[config.mk]
export PLATFORM = ihp-sg13g2
export DESIGN_NAME = j1_io_uart
export DESIGN_NICKNAME = d
export VERILOG_FILES = /design/src/rtl/j1_io_pkg.sv /design/src/rtl/j1_uart_rx.sv /design/src/rtl/j1_uart_tx.sv /design/src/rtl/j1_io_uart.sv
export SDC_FILE = /design/constraint.sdc
export NUM_CORES = 1
export LEC_CHECK = 0
export BUFFER_PORTS_ARGS = -buffer_cell sg13g2_buf_4
export CAP_MARGIN = 5
export CORE_MARGIN = 24
export CORE_UTILIZATION = 56
export CTS_CLUSTER_SIZE = 7
export DETAILED_ROUTE_END_ITERATION = 10
export MAX_ROUTING_LAYER = Metal4
export PLACE_DENSITY = 0.75
export SLEW_MARGIN = 20
export SYNTH_ARGS = -nofsm -noshare
export SYNTH_HDL_FRONTEND = slang
export SYNTH_HIERARCHICAL = 1
export SYNTH_SLANG_ARGS = --single-unit
[constraint.sdc]
create_clock -name sys_clk_i -period 1.6 [get_ports sys_clk_i]
set_input_delay 0.32 -clock sys_clk_i [delete_from_list [all_inputs] [get_ports sys_clk_i]]
set_output_delay 0.32 -clock sys_clk_i [all_outputs]
set_load 0.1 [all_outputs]
[src/rtl/j1_io_pkg.sv]
// j1_io_pkg: shared definitions for the j1 I/O-bus UART peripheral.
//   - Register offsets within the 8-byte window (word offset = io_addr[2:1]).
//   - STATUS register bit positions.
//   - Common serial FSM state type used by the TX and RX engines.
//   - Smallest legal baud divisor.
package j1_io_pkg;

  localparam logic [1:0] OFS_DATA   = 2'd0;
  localparam logic [1:0] OFS_STATUS = 2'd1;
  localparam logic [1:0] OFS_DIV    = 2'd2;

  localparam int ST_RX_VALID     = 0;
  localparam int ST_TX_FULL      = 1;
  localparam int ST_TX_ACTIVE    = 2;
  localparam int ST_RX_OVERRUN   = 3;
  localparam int ST_RX_FRAME_ERR = 4;

  // Below this the RX mid-bit and resample arithmetic has no slack.
  localparam logic [15:0] DIV_MIN = 16'd3;

  typedef enum logic [1:0] {
    IDLE  = 2'd0,
    START = 2'd1,
    DATA  = 2'd2,
    STOP  = 2'd3
  } uart_state_t;

endpackage

[src/rtl/j1_uart_rx.sv]
// j1_uart_rx: 8N1 deserialiser.
// Ports:
//   clk_i, rst_n_i     clock, asynchronous active-low reset
//   div_i              clocks per bit minus 1 (sampled at each counter reload)
//   rxd_i              asynchronous serial input
//   byte_vld_o         one-cycle pulse: a complete frame was received
//   byte_o             received byte, valid with byte_vld_o
//   frame_err_o        stop bit was 0, valid with byte_vld_o
module j1_uart_rx
  import j1_io_pkg::*;
(
  input  logic        clk_i,
  input  logic        rst_n_i,
  input  logic [15:0] div_i,
  input  logic        rxd_i,
  output logic        byte_vld_o,
  output logic [7:0]  byte_o,
  output logic        frame_err_o
);

  uart_state_t state_q;
  logic [15:0] baud_q;
  logic [2:0]  bit_q;
  logic [7:0]  shift_q;
  logic        sync1_q;
  logic        sync2_q;
  logic        prev_q;
  logic        vld_q;
  logic [7:0]  byte_q;
  logic        ferr_q;

  logic bit_done;

  assign bit_done = (baud_q == 16'd0);

  always_ff @(posedge clk_i or negedge rst_n_i) begin
    if (!rst_n_i) begin
      // Synchroniser resets to the idle line level so release is not a start.
      sync1_q <= 1'b1;
      sync2_q <= 1'b1;
      prev_q  <= 1'b1;
      state_q <= IDLE;
      baud_q  <= 16'd0;
      bit_q   <= 3'd0;
      shift_q <= 8'd0;
      vld_q   <= 1'b0;
      byte_q  <= 8'd0;
      ferr_q  <= 1'b0;
    end else begin
      sync1_q <= rxd_i;
      sync2_q <= sync1_q;
      prev_q  <= sync2_q;
      vld_q   <= 1'b0;

      case (state_q)
        IDLE: begin
          // Falling edge: wait half a bit to land in the middle of START.
          if (prev_q && !sync2_q) begin
            baud_q  <= div_i >> 1;
            state_q <= START;
          end
        end
        START: begin
          if (bit_done) begin
            if (sync2_q) begin
              state_q <= IDLE;
            end else begin
              baud_q  <= div_i;
              bit_q   <= 3'd0;
              state_q <= DATA;
            end
          end else begin
            baud_q <= baud_q - 16'd1;
          end
        end
        DATA: begin
          if (bit_done) begin
            shift_q <= {sync2_q, shift_q[7:1]};
            baud_q  <= div_i;
            if (bit_q == 3'd7) begin
              state_q <= STOP;
            end else begin
              bit_q <= bit_q + 3'd1;
            end
          end else begin
            baud_q <= baud_q - 16'd1;
          end
        end
        STOP: begin
          if (bit_done) begin
            vld_q   <= 1'b1;
            byte_q  <= shift_q;
            ferr_q  <= !sync2_q;
            state_q <= IDLE;
          end else begin
            baud_q <= baud_q - 16'd1;
          end
        end
        default: state_q <= IDLE;
      endcase
    end
  end

  assign byte_vld_o  = vld_q;
  assign byte_o      = byte_q;
  assign frame_err_o = ferr_q;

endmodule

[src/rtl/j1_uart_tx.sv]
// j1_uart_tx: 8N1 serialiser with a 1-deep holding register.
// Ports:
//   clk_i, rst_n_i     clock, asynchronous active-low reset
//   div_i              clocks per bit minus 1 (sampled at each bit reload)
//   wr_i, wr_data_i    byte write strobe and data
//   txd_o              registered serial output, idles high
//   tx_full_o          holding register occupied
//   tx_active_o        a frame is on the line (FSM not idle)
module j1_uart_tx
  import j1_io_pkg::*;
(
  input  logic        clk_i,
  input  logic        rst_n_i,
  input  logic [15:0] div_i,
  input  logic        wr_i,
  input  logic [7:0]  wr_data_i,
  output logic        txd_o,
  output logic        tx_full_o,
  output logic        tx_active_o
);

  uart_state_t state_q;
  logic [15:0] baud_q;
  logic [2:0]  bit_q;
  logic [7:0]  shift_q;
  logic [7:0]  hold_q;
  logic        full_q;
  logic        txd_q;

  logic bit_done;
  logic load;
  logic accept;

  assign bit_done = (baud_q == 16'd0);
  // Holding register drains either from idle, or straight at the end of a
  // stop bit so that a queued byte follows with no idle gap.
  assign load     = full_q && ((state_q == IDLE) || ((state_q == STOP) && bit_done));
  // A write is taken when the holder is empty or is emptying this very cycle.
  assign accept   = wr_i && (!full_q || load);

  always_ff @(posedge clk_i or negedge rst_n_i) begin
    if (!rst_n_i) begin
      state_q <= IDLE;
      baud_q  <= 16'd0;
      bit_q   <= 3'd0;
      shift_q <= 8'd0;
      hold_q  <= 8'd0;
      full_q  <= 1'b0;
      txd_q   <= 1'b1;
    end else begin
      if (accept) begin
        hold_q <= wr_data_i;
      end

      if (accept) begin
        full_q <= 1'b1;
      end else if (load) begin
        full_q <= 1'b0;
      end

      if (load) begin
        shift_q <= hold_q;
        baud_q  <= div_i;
        state_q <= START;
        txd_q   <= 1'b0;
      end else begin
        case (state_q)
          IDLE: begin
            txd_q <= 1'b1;
          end
          START: begin
            if (bit_done) begin
              baud_q  <= div_i;
              bit_q   <= 3'd0;
              txd_q   <= shift_q[0];
              state_q <= DATA;
            end else begin
              baud_q <= baud_q - 16'd1;
            end
          end
          DATA: begin
            if (bit_done) begin
              baud_q <= div_i;
              if (bit_q == 3'd7) begin
                txd_q   <= 1'b1;
                state_q <= STOP;
              end else begin
                shift_q <= {1'b0, shift_q[7:1]};
                txd_q   <= shift_q[1];
                bit_q   <= bit_q + 3'd1;
              end
            end else begin
              baud_q <= baud_q - 16'd1;
            end
          end
          STOP: begin
            if (bit_done) begin
              txd_q   <= 1'b1;
              state_q <= IDLE;
            end else begin
              baud_q <= baud_q - 16'd1;
            end
          end
          default: state_q <= IDLE;
        endcase
      end
    end
  end

  assign txd_o       = txd_q;
  assign tx_full_o   = full_q;
  assign tx_active_o = (state_q != IDLE);

endmodule

[src/rtl/j1_io_uart.sv]
// j1_io_uart: memory-mapped UART responder on the j1 I/O bus.
// Ports:
//   sys_clk_i, sys_rst_n_i  clock, asynchronous active-low reset
//   io_rd, io_wr            CPU read / write strobes
//   io_addr                 byte address; window is BASE_ADDR..BASE_ADDR+7
//   io_dout                 CPU write data
//   io_din                  combinational read data, 0 when not selected
//   uart_rxd_i              asynchronous serial input
//   uart_txd_o              serial output
//   rx_irq_o                high while a received byte is waiting
// Registers (word offset io_addr[2:1]):
//   0 DATA    W: TX byte   R: {8'h00, rx_byte}, read pops rx_valid
//   1 STATUS  R: {rx_frame_err, rx_overrun, tx_active, tx_full, rx_valid},
//             read clears rx_frame_err and rx_overrun
//   2 DIVISOR R/W, writes below 3 stored as 3
//   3 reads 0
module j1_io_uart
  import j1_io_pkg::*;
#(
  parameter logic [15:0] BASE_ADDR = 16'hF000,
  parameter logic [15:0] DIV_RESET = 16'd433
) (
  input  logic        sys_clk_i,
  input  logic        sys_rst_n_i,
  input  logic        io_rd,
  input  logic        io_wr,
  input  logic [15:0] io_addr,
  input  logic [15:0] io_dout,
  output logic [15:0] io_din,
  input  logic        uart_rxd_i,
  output logic        uart_txd_o,
  output logic        rx_irq_o
);

  function automatic logic [15:0] clamp_div(input logic [15:0] v);
    return (v < DIV_MIN) ? DIV_MIN : v;
  endfunction

  logic        sel;
  logic [1:0]  ofs;
  logic        addr_unused;
  logic        tx_wr;
  logic        div_wr;
  logic        pop;
  logic        stat_rd;

  logic        rx_valid_q, rx_valid_d;
  logic [7:0]  rx_byte_q, rx_byte_d;
  logic        rx_ovr_q, rx_ovr_d;
  logic        rx_ferr_q, rx_ferr_d;
  logic [15:0] div_q, div_d;

  logic        tx_full;
  logic        tx_active;
  logic        rx_vld;
  logic [7:0]  rx_data;
  logic        rx_ferr;
  logic [15:0] status;

  // io_wr also strobes for RAM writes, so every action is gated by sel.
  assign sel         = (io_addr[15:3] == BASE_ADDR[15:3]);
  assign ofs         = io_addr[2:1];
  assign addr_unused = io_addr[0];
  assign tx_wr       = io_wr & sel & (ofs == OFS_DATA);
  assign div_wr      = io_wr & sel & (ofs == OFS_DIV);
  assign pop         = io_rd & sel & (ofs == OFS_DATA);
  assign stat_rd     = io_rd & sel & (ofs == OFS_STATUS);

  j1_uart_tx u_tx (
    .clk_i       (sys_clk_i),
    .rst_n_i     (sys_rst_n_i),
    .div_i       (div_q),
    .wr_i        (tx_wr),
    .wr_data_i   (io_dout[7:0]),
    .txd_o       (uart_txd_o),
    .tx_full_o   (tx_full),
    .tx_active_o (tx_active)
  );

  j1_uart_rx u_rx (
    .clk_i       (sys_clk_i),
    .rst_n_i     (sys_rst_n_i),
    .div_i       (div_q),
    .rxd_i       (uart_rxd_i),
    .byte_vld_o  (rx_vld),
    .byte_o      (rx_data),
    .frame_err_o (rx_ferr)
  );

  always_comb begin
    rx_valid_d = rx_valid_q;
    rx_byte_d  = rx_byte_q;
    rx_ovr_d   = rx_ovr_q;
    rx_ferr_d  = rx_ferr_q;
    div_d      = div_q;

    if (stat_rd) begin
      rx_ovr_d  = 1'b0;
      rx_ferr_d = 1'b0;
    end

    // A delivery always wins: it refills rx_valid even when popped together,
    // and only an unconsumed byte being replaced counts as an overrun.
    if (rx_vld) begin
      rx_byte_d  = rx_data;
      rx_valid_d = 1'b1;
      if (rx_valid_q && !pop) begin
        rx_ovr_d = 1'b1;
      end
      if (rx_ferr) begin
        rx_ferr_d = 1'b1;
      end
    end else if (pop) begin
      rx_valid_d = 1'b0;
    end

    if (div_wr) begin
      div_d = clamp_div(io_dout);
    end
  end

  always_ff @(posedge sys_clk_i or negedge sys_rst_n_i) begin
    if (!sys_rst_n_i) begin
      rx_valid_q <= 1'b0;
      rx_byte_q  <= 8'd0;
      rx_ovr_q   <= 1'b0;
      rx_ferr_q  <= 1'b0;
      div_q      <= DIV_RESET;
    end else begin
      rx_valid_q <= rx_valid_d;
      rx_byte_q  <= rx_byte_d;
      rx_ovr_q   <= rx_ovr_d;
      rx_ferr_q  <= rx_ferr_d;
      div_q      <= div_d;
    end
  end

  always_comb begin
    status                  = 16'h0000;
    status[ST_RX_VALID]     = rx_valid_q;
    status[ST_TX_FULL]      = tx_full;
    status[ST_TX_ACTIVE]    = tx_active;
    status[ST_RX_OVERRUN]   = rx_ovr_q;
    status[ST_RX_FRAME_ERR] = rx_ferr_q;
  end

  // Read mux ignores io_rd so the CPU sees data in the strobe cycle itself.
  always_comb begin
    io_din = 16'h0000;
    if (sel) begin
      case (ofs)
        OFS_DATA:   io_din = {8'h00, rx_byte_q};
        OFS_STATUS: io_din = status;
        OFS_DIV:    io_din = div_q;
        default:    io_din = 16'h0000;
      endcase
    end
  end

  assign rx_irq_o = rx_valid_q;

endmodule
==> summary.txt, run 1 <==
Placement
  • Place WS: -0.1201 ns
  • Placed inst area: between 0.01 and 0.015 mm^2
  • Dpl hpwl: roughly 17000 um
  • IO buf count: 53
  • GP Congestion: approximately 0.7

Critical path
  • R2R setup slack: about 0.080 ns
  • Worst-path maximum fanout: 6
  • RR Endpoint: u_rx/baud_q[2]
  • Crit start category: input port
  • CP startpoint: io_addr[5]
  • FF-to-FF path depth: 7
  • CP required: 1.28 ns
  • Worst-path cell with the longest stage delay: nand3_1
  • Cell breakdown of the critical path: buf_16 > nor4_2 > nand3_1 > buf_1 > or2_2 > nor2_2 > buf_8
  • Worst r2r src: u_rx/baud_q[12]
  • Critical path arrival: approximately 1.3 ns
  • CP peak stage delay: 0.22 ns
  • CP bufs+invs: 3
  • Worst path top cell family by delay: simple AND/OR/NAND/NOR gates
  • Crit path kind: in -> out
  • CP Capture Type: primary output

Timing
  • Slew margin rel.: between 80 and 90%
  • Fin crit period: between 1.5 and 2 ns
  • RSZ-0062 raised after global routing: true
  • Worst Setup Slack, final: -0.03991 ns
  • Setup Skew: between 0.008 and 0.009 ns
  • Max-slew violations: 0
  • Setup violations, final: 14
  • Period utilisation layout: 102.5%
  • F_max: 0.6098 GHz
  • Slew @ Worst Pin: 0.3484 ns
  • Max-fanout violation count: 1
  • Fin. Hold Viols: 0

Clock network
  • Worst-Skew Late Latency: 0.30 ns
  • Post-CTS Hold Fix Bufs: 0
  • Clock Root Buffer: buf_8
  • Clock Tree Buf Depth: 2
  • Clk sinks: 108
  • Clk slew on worst S/H paths: 0.03 ns
  • Inserted Clock Buffers: 17
  • CTS tree: done
  • H-tree levels: 4

Logic synthesis
  • Main area contributors after synthesis: dfrbpq_1 (48%), mux2_1 (10%), o21ai_1 (4.5%), a21oi_1 (4.0%), nor2_1 (2.8%)
  • Synth cell types: 40
  • Syn Area/Cell: 17.38 um^2
  • Synth Flop Type: dfrbpq_1
  • Seq/Total Area, Yosys: around 48%
  • Top cell type by total area after synthesis: dfrbpq_1
  • Most common cell in the netlist: dfrbpq_1
  • Mapped Cells: 634
  • YS warnings: 5
  • Post-synth top cells: dfrbpq_1 (108), mux2_1 (63), o21ai_1 (55)
  • Mapped Area: about 0.011 mm^2
  • Synth top area share: 48.03%
  • Post-synth net total: 671
  • Yosys reg bits: 108

Route
  • Post-Route WL: 22790 um
  • Drt via density: 6.966
  • Metal2 WL: 11340 um
  • Metal3 wire length: 10160 um
  • DRC Markers: 0
  • Routed length per instance: 29.63 um
  • Antenna viol nets, final: 0
  • Metal4 routed WL: 1284 um
  • 1st-iter DRT viols: 349
  • DR vias: 5357
  • Pre-antenna DRT Iters: 4

Pwr
  • Leakage power total: between 400 and 500 nW
  • Peak supply drop: 9.006 mV
  • Power Dens Cells: 559.4 mW/mm^2

Floorplanning
  • # IOs: between 50 and 60
  • DIE WIDTH: approximately 190 um
  • Floorplan core area: 0.01907 mm^2
  • Die height: 188.3 um
  • Tap cell count: 0
  • Die area: 0.03544 mm^2
  • Row cnt: 36
  • Initial core utilization: 57.76%

Global routing
  • Gr ovfl total: 0
  • Total GRT Usage: about an eighth
  • Vias in the first global route: 5375
  • Largest net degree at the start of global routing: 17
  • First-pass GRT wire length: roughly 36000 um
  • Metal2 Use GR: a little over a fifth
  • Gr busiest metal: Metal2
  • Grt Metal3 use: between 10 and 15%
  • Metal4 usage: 0.1365%
  • Initial antenna violation count: 0

Final layout
  • Share of layout cells above drive strength 1: 17.56%
  • NumNets Final: 804
  • Register area: roughly 0.0053 mm^2
  • Antenna Cells: 0
  • Fin area: 0.01317 mm^2
  • Area growth syn-to-layout: 19.52%
  • Fillcell total: 815
  • Area of the multi-input gates: 0.005098 mm^2

Worst hold path
  • Hold depth: 2
  • Worst Hold Launch: uart_rxd_i
  • Hold path endpoint: u_rx/sync1_q
  • Hold Path Class: in -> reg

Job
  • Max cap viols: 0

Outcome
  • Failing checks: fanout limit, setup timing
  • Status: complete, but fails checks
## sequential cells by signal (all words and copies together) (netlist names), 3 cells and up
signal        cells
rx_byte_q         8
u_rx/bit_q        3
u_tx/hold_q       8
u_tx/baud_q      16
u_tx/bit_q        3
div_q            16
u_rx/shift_q      8
u_tx/shift_q      8
u_rx/baud_q      16
u_rx/byte_o       8
## metal layers
layer   part of all wire, %  vias to the layer above
Metal1                    -                     2632
Metal2                   50                     2499
Metal3                   45                      226
Metal4                  5.6                        0
Metal5                    0                        -
## area by class of cell
class | instances | area share, %
flip-flops and latches | 108 | 40.18
multi-input cells | 450 | 38.72
repair buffers | 146 | 13.41
inverters | 44 | 1.833
clock buffers | 17 | 5.691
clock inverters | 4 | 0.1654
## placed cells by master, fill, tap and decap left out, types with 20 or more instances in the layout
cell type / count
a21oi_1: 48
a22oi_1: 23
buf_1: 77
buf_16: 20
buf_4: 40
dfrbpq_1: 108
inv_1: 47
mux2_1: 63
nand2_1: 30
nand3_1: 22
nor2_1: 36
nor3_1: 22
o21ai_1: 55
## cells by family (layout without fill, tap and decap cells)
logic type / Yosys count / after routing / synth area share (%)
AND/OR/NAND/NOR: 217 / 217 / 18.46
AO/OA/AOI/OAI: 153 / 153 / 14.09
flip-flops: 108 / 108 / 48.03
buffers and inverters: 76 / 211 / 6.259
multiplexers: 74 / 74 / 12.37
XOR/XNOR: 6 / 6 / 0.7906
## metrics by stage
| stage | utilization (%) | hold slack (ns) | instances | power, mW | TNS [ns] |
|---|---|---|---|---|---|
| after floorplan | - | 0.1836 | 634 | 4.807 | -1.212 |
| after global placement | 63.31 | 0.1862 | 743 | 5.041 | -0.3214 |
| after detailed placement | 63.31 | 0.1859 | 743 | 5.073 | -1.060 |
| after CTS | 67.64 | 0.1280 | 764 | 7.344 | -0.02017 |
| after global routing | 69.04 | 0.1134 | 769 | 7.612 | -1.390 |
| final | 69.04 | 0.1451 | 769 | 7.365 | -0.3654 |
## worst reg2reg max path, stage by stage, from the launching register on
cell      delay (ns)
dfrbpq_1        0.21
or4_1           0.30
or2_2           0.22
nor3_2          0.24
buf_2           0.18
a21oi_1         0.08
a22oi_1         0.10
o21ai_1         0.08
## timing repair
item                       in CTS  in global routing
gates resized for setup         6                 24
pin swaps                       2                  6
setup buffers                   0                  5
setup endpoints to repair      15                 38
## power by group
group	internal [mW]	switching [mW]	total, mW
registers	3.88	0.102	3.98
clock network	1.50	0.752	2.26
logic	0.457	0.672	1.13
## worst max path at each step
| stage | end | depth (start not counted) |
|---|---|---|
| final | io_din[2] | 7 |
| after global routing | io_din[8] | 7 |
| after CTS | io_din[5] | 6 |
| after detailed placement | u_tx/hold_q[4] | 10 |
| after global placement | u_tx/hold_q[5] | 10 |
| after floorplan | io_din[0] | 5 |
(Power assumes the default switching activity.)
==> run 2: changes to the inputs <==
--- a/config.mk
+++ b/config.mk
@@ -7,7 +7,7 @@
 export LEC_CHECK = 0
 export BUFFER_PORTS_ARGS = -buffer_cell sg13g2_buf_4
 export CAP_MARGIN = 5
-export CORE_MARGIN = 24
+export CORE_MARGIN = 30
 export CORE_UTILIZATION = 56
 export CTS_CLUSTER_SIZE = 7
 export DETAILED_ROUTE_END_ITERATION = 10
==> run 2 against run 1 <==
Net effect: the run still ends with fanout limit, setup timing unresolved; highest routed layer unchanged; combinational power about the same; critical path depth increased by 10; cell area increased by 0.55%; via count increased by 3.1%.
==> summary.txt, run 2 (synthesized netlist as in run 1, its figures left out) <==
Floorplanning
  • Floorplan core area: 0.01954 mm^2 (was 0.01907 mm^2)
  • Die height: 200.3 um (was 188.3 um)
  • Initial core utilization: 56.39% (was 57.76%)
  • # IOs: 55 (unchanged)
  • DIE WIDTH: 200.3 um (was 188.3 um)
  • Die area: 0.04010 mm^2 (was 0.03544 mm^2)
  • Tap cell count: 0 (unchanged)
  • Row cnt: 37 (was 36)

Clock network
  • Clk sinks: 108 (unchanged)
  • Inserted Clock Buffers: 17 (unchanged)
  • Clock Tree Buf Depth: 2 (unchanged)
  • Worst-Skew Late Latency: 0.30 ns (about the same)
  • H-tree levels: 4 (unchanged)
  • Clk slew on worst S/H paths: 0.03 ns (about the same)
  • Clock Root Buffer: buf_8 (unchanged)
  • Post-CTS Hold Fix Bufs: 0 (unchanged)
  • CTS tree: done (unchanged)

Outcome
  • Status: complete, but fails checks (unchanged)
  • Failing checks: fanout limit, setup timing (unchanged)

Critical path
  • Crit start category: input port (unchanged)
  • CP required: 1.76 ns (was 1.28 ns)
  • Worst-path maximum fanout: 3 (was 6)
  • CP Capture Type: flip-flop (was primary output)
  • Critical path arrival: 1.83 ns (was 1.32 ns)
  • Crit path kind: in -> reg (was in -> out)

Pwr
  • Leakage power total: 499.5 nW (was 479.8 nW)
  • Tot Pwr: 7.380 mW (was 7.365 mW)
  • Peak supply drop: 10.06 mV (was 9.006 mV)
  • Power Dens Cells: 557.4 mW/mm^2 (was 559.4 mW/mm^2)

Worst hold path
  • Hold Path Class: in -> reg (unchanged)

Timing
  • Worst Setup Slack, final: -0.07222 ns (was -0.03991 ns)
  • Setup violations, final: 16 (was 14)
  • Setup TNS: -0.3382 ns (was -0.3654 ns)
  • Max-slew violations: 0 (unchanged)
  • Period utilisation layout: 104.5% (was 102.5%)
  • RSZ-0062 raised after global routing: true (unchanged)
  • F_max: 0.5980 GHz (was 0.6098 GHz)
  • Slew margin rel.: 85.05% (was 86.10%)
  • Setup Skew: 0.008464 ns (was 0.008758 ns)
  • Fin crit period: 1.672 ns (was 1.640 ns)
  • Fin. Hold Viols: 0 (unchanged)
  • Max-fanout violation count: 1 (unchanged)
  • Slew @ Worst Pin: 0.3749 ns (was 0.3484 ns)

Global routing
  • Total GRT Usage: 10.93% (was 11.80%)
  • Vias in the first global route: 5386 (was 5375)
  • Initial antenna violation count: 0 (unchanged)
  • Gr ovfl total: 0 (unchanged)
  • First-pass GRT wire length: 36290 um (was 35520 um)
  • Largest net degree at the start of global routing: 17 (unchanged)

Route
  • Post-Route WL: 24180 um (was 22790 um)
  • Drt via density: 7.138 (was 6.966)
  • Routed length per instance: 31.24 um (was 29.63 um)
  • 1st-iter DRT viols: 360 (was 349)
  • Pre-antenna DRT Iters: 5 (was 4)
  • DR vias: 5525 (was 5357)
  • DRC Markers: 0 (unchanged)
  • Antenna viol nets, final: 0 (unchanged)

Final layout
  • Final cell count without fillers: 774 (was 769)
  • Fillcell total: 872 (was 815)
  • Antenna Cells: 0 (unchanged)
  • Most common cell after layout, fill and taps aside: dfrbpq_1 (unchanged)
  • Largest registers: div_q: 16 flops, u_rx/baud_q: 16 flops, u_tx/baud_q: 16 flops (unchanged)
  • Register area: 0.005291 mm^2 (unchanged)
  • Fin area: 0.01324 mm^2 (was 0.01317 mm^2)
  • Area of the multi-input gates: 0.005091 mm^2 (was 0.005098 mm^2)
  • NumNets Final: 809 (was 804)
  • Share of layout cells above drive strength 1: 16.93% (was 17.56%)
  • Commonest cells after routing, fill and taps aside: dfrbpq_1 (108), buf_1 (83), mux2_1 (63), o21ai_1 (55), a21oi_1 (48) (was dfrbpq_1 (108), buf_1 (77), mux2_1 (63), o21ai_1 (55), a21oi_1 (48))
  • Area growth syn-to-layout: 20.17% (was 19.52%)

Placement
  • GP Congestion: 0.7098 (was 0.6902)
  • IO buf count: 53 (unchanged)
  • Inst Count DP: 738 (was 743)
  • Dpl hpwl: 17410 um (was 17190 um)
  • Placed inst area: 0.01202 mm^2 (was 0.01207 mm^2)

Job
  • Max cap viols: 0 (unchanged)
run 2: critical path, stage by stage:
cell and delay, ns:
buf_16 0.06, nor4_2 0.16, nand3_1 0.20, buf_2 0.14
buf_1 0.07, buf_1 0.07, buf_1 0.07, buf_1 0.08
buf_1 0.07, buf_1 0.07, buf_1 0.06, buf_1 0.06
buf_1 0.06, buf_1 0.07, buf_1 0.08, nor2_1 0.10
a221oi_1 0.11
run 2: per-stage QoR:
step           worst slack (ns)  hold WS, ns  utilization [%]
6_report               -0.07222       0.1420            67.77
5_1_grt                 -0.1121       0.1192            67.77
4_1_cts                0.006878       0.1224            65.94
3_5_place_dp           -0.09321       0.1908            61.50
3_3_place_gp           -0.04532       0.1860            61.50
2_1_floorplan           -0.2423       0.1836                -
run 2: where the power goes:
part           total [mW]  switching (mW)  internal [mW]
Sequential           3.99           0.115           3.88
Combinational        1.11           0.656          0.458
Clock                2.27           0.768           1.50
run 2: what timing repair did:
action | in CTS | in global routing
endpoints found under the setup margin | 12 | 37
resized for setup | 10 | 21
endpoints found under the hold margin | 0 | 0
setup buffers | 1 | 14
pin swaps | 2 | 5
gates cloned | 0 | 0
run 2: final cells by class:
cell class / instances / area share, %
inverters: 44 / 1.823
clock buffers: 17 / 5.660
repair buffers: 151 / 13.94
multi-input cells: 450 / 38.45
flip-flops and latches: 108 / 39.96
clock inverters: 4 / 0.1645
run 2: metal layers:
layer	track usage, %	wire length [um]	up-vias
Metal5	-	0	-
Metal4	0	1391	0
Metal3	12.94	10810	269
Metal2	19.28	11980	2612
Metal1	-	-	2644
run 2: final timing paths:
check	from	end	slack [ns]	depth (start not counted)
worst min-delay path	uart_rxd_i	u_rx/sync1_q	0.14	2
worst max-delay path	io_addr[5]	rx_ovr_q	-0.07	17
max in group asynchronous	sys_rst_n_i	u_rx/baud_q[8]	0.84	3
min in group asynchronous	sys_rst_n_i	rx_ovr_q	0.33	2
worst min register to register	u_rx/sync1_q	u_rx/sync2_q	0.20	0
worst max register to register	u_rx/baud_q[3]	u_rx/byte_o[0]	0.11	8
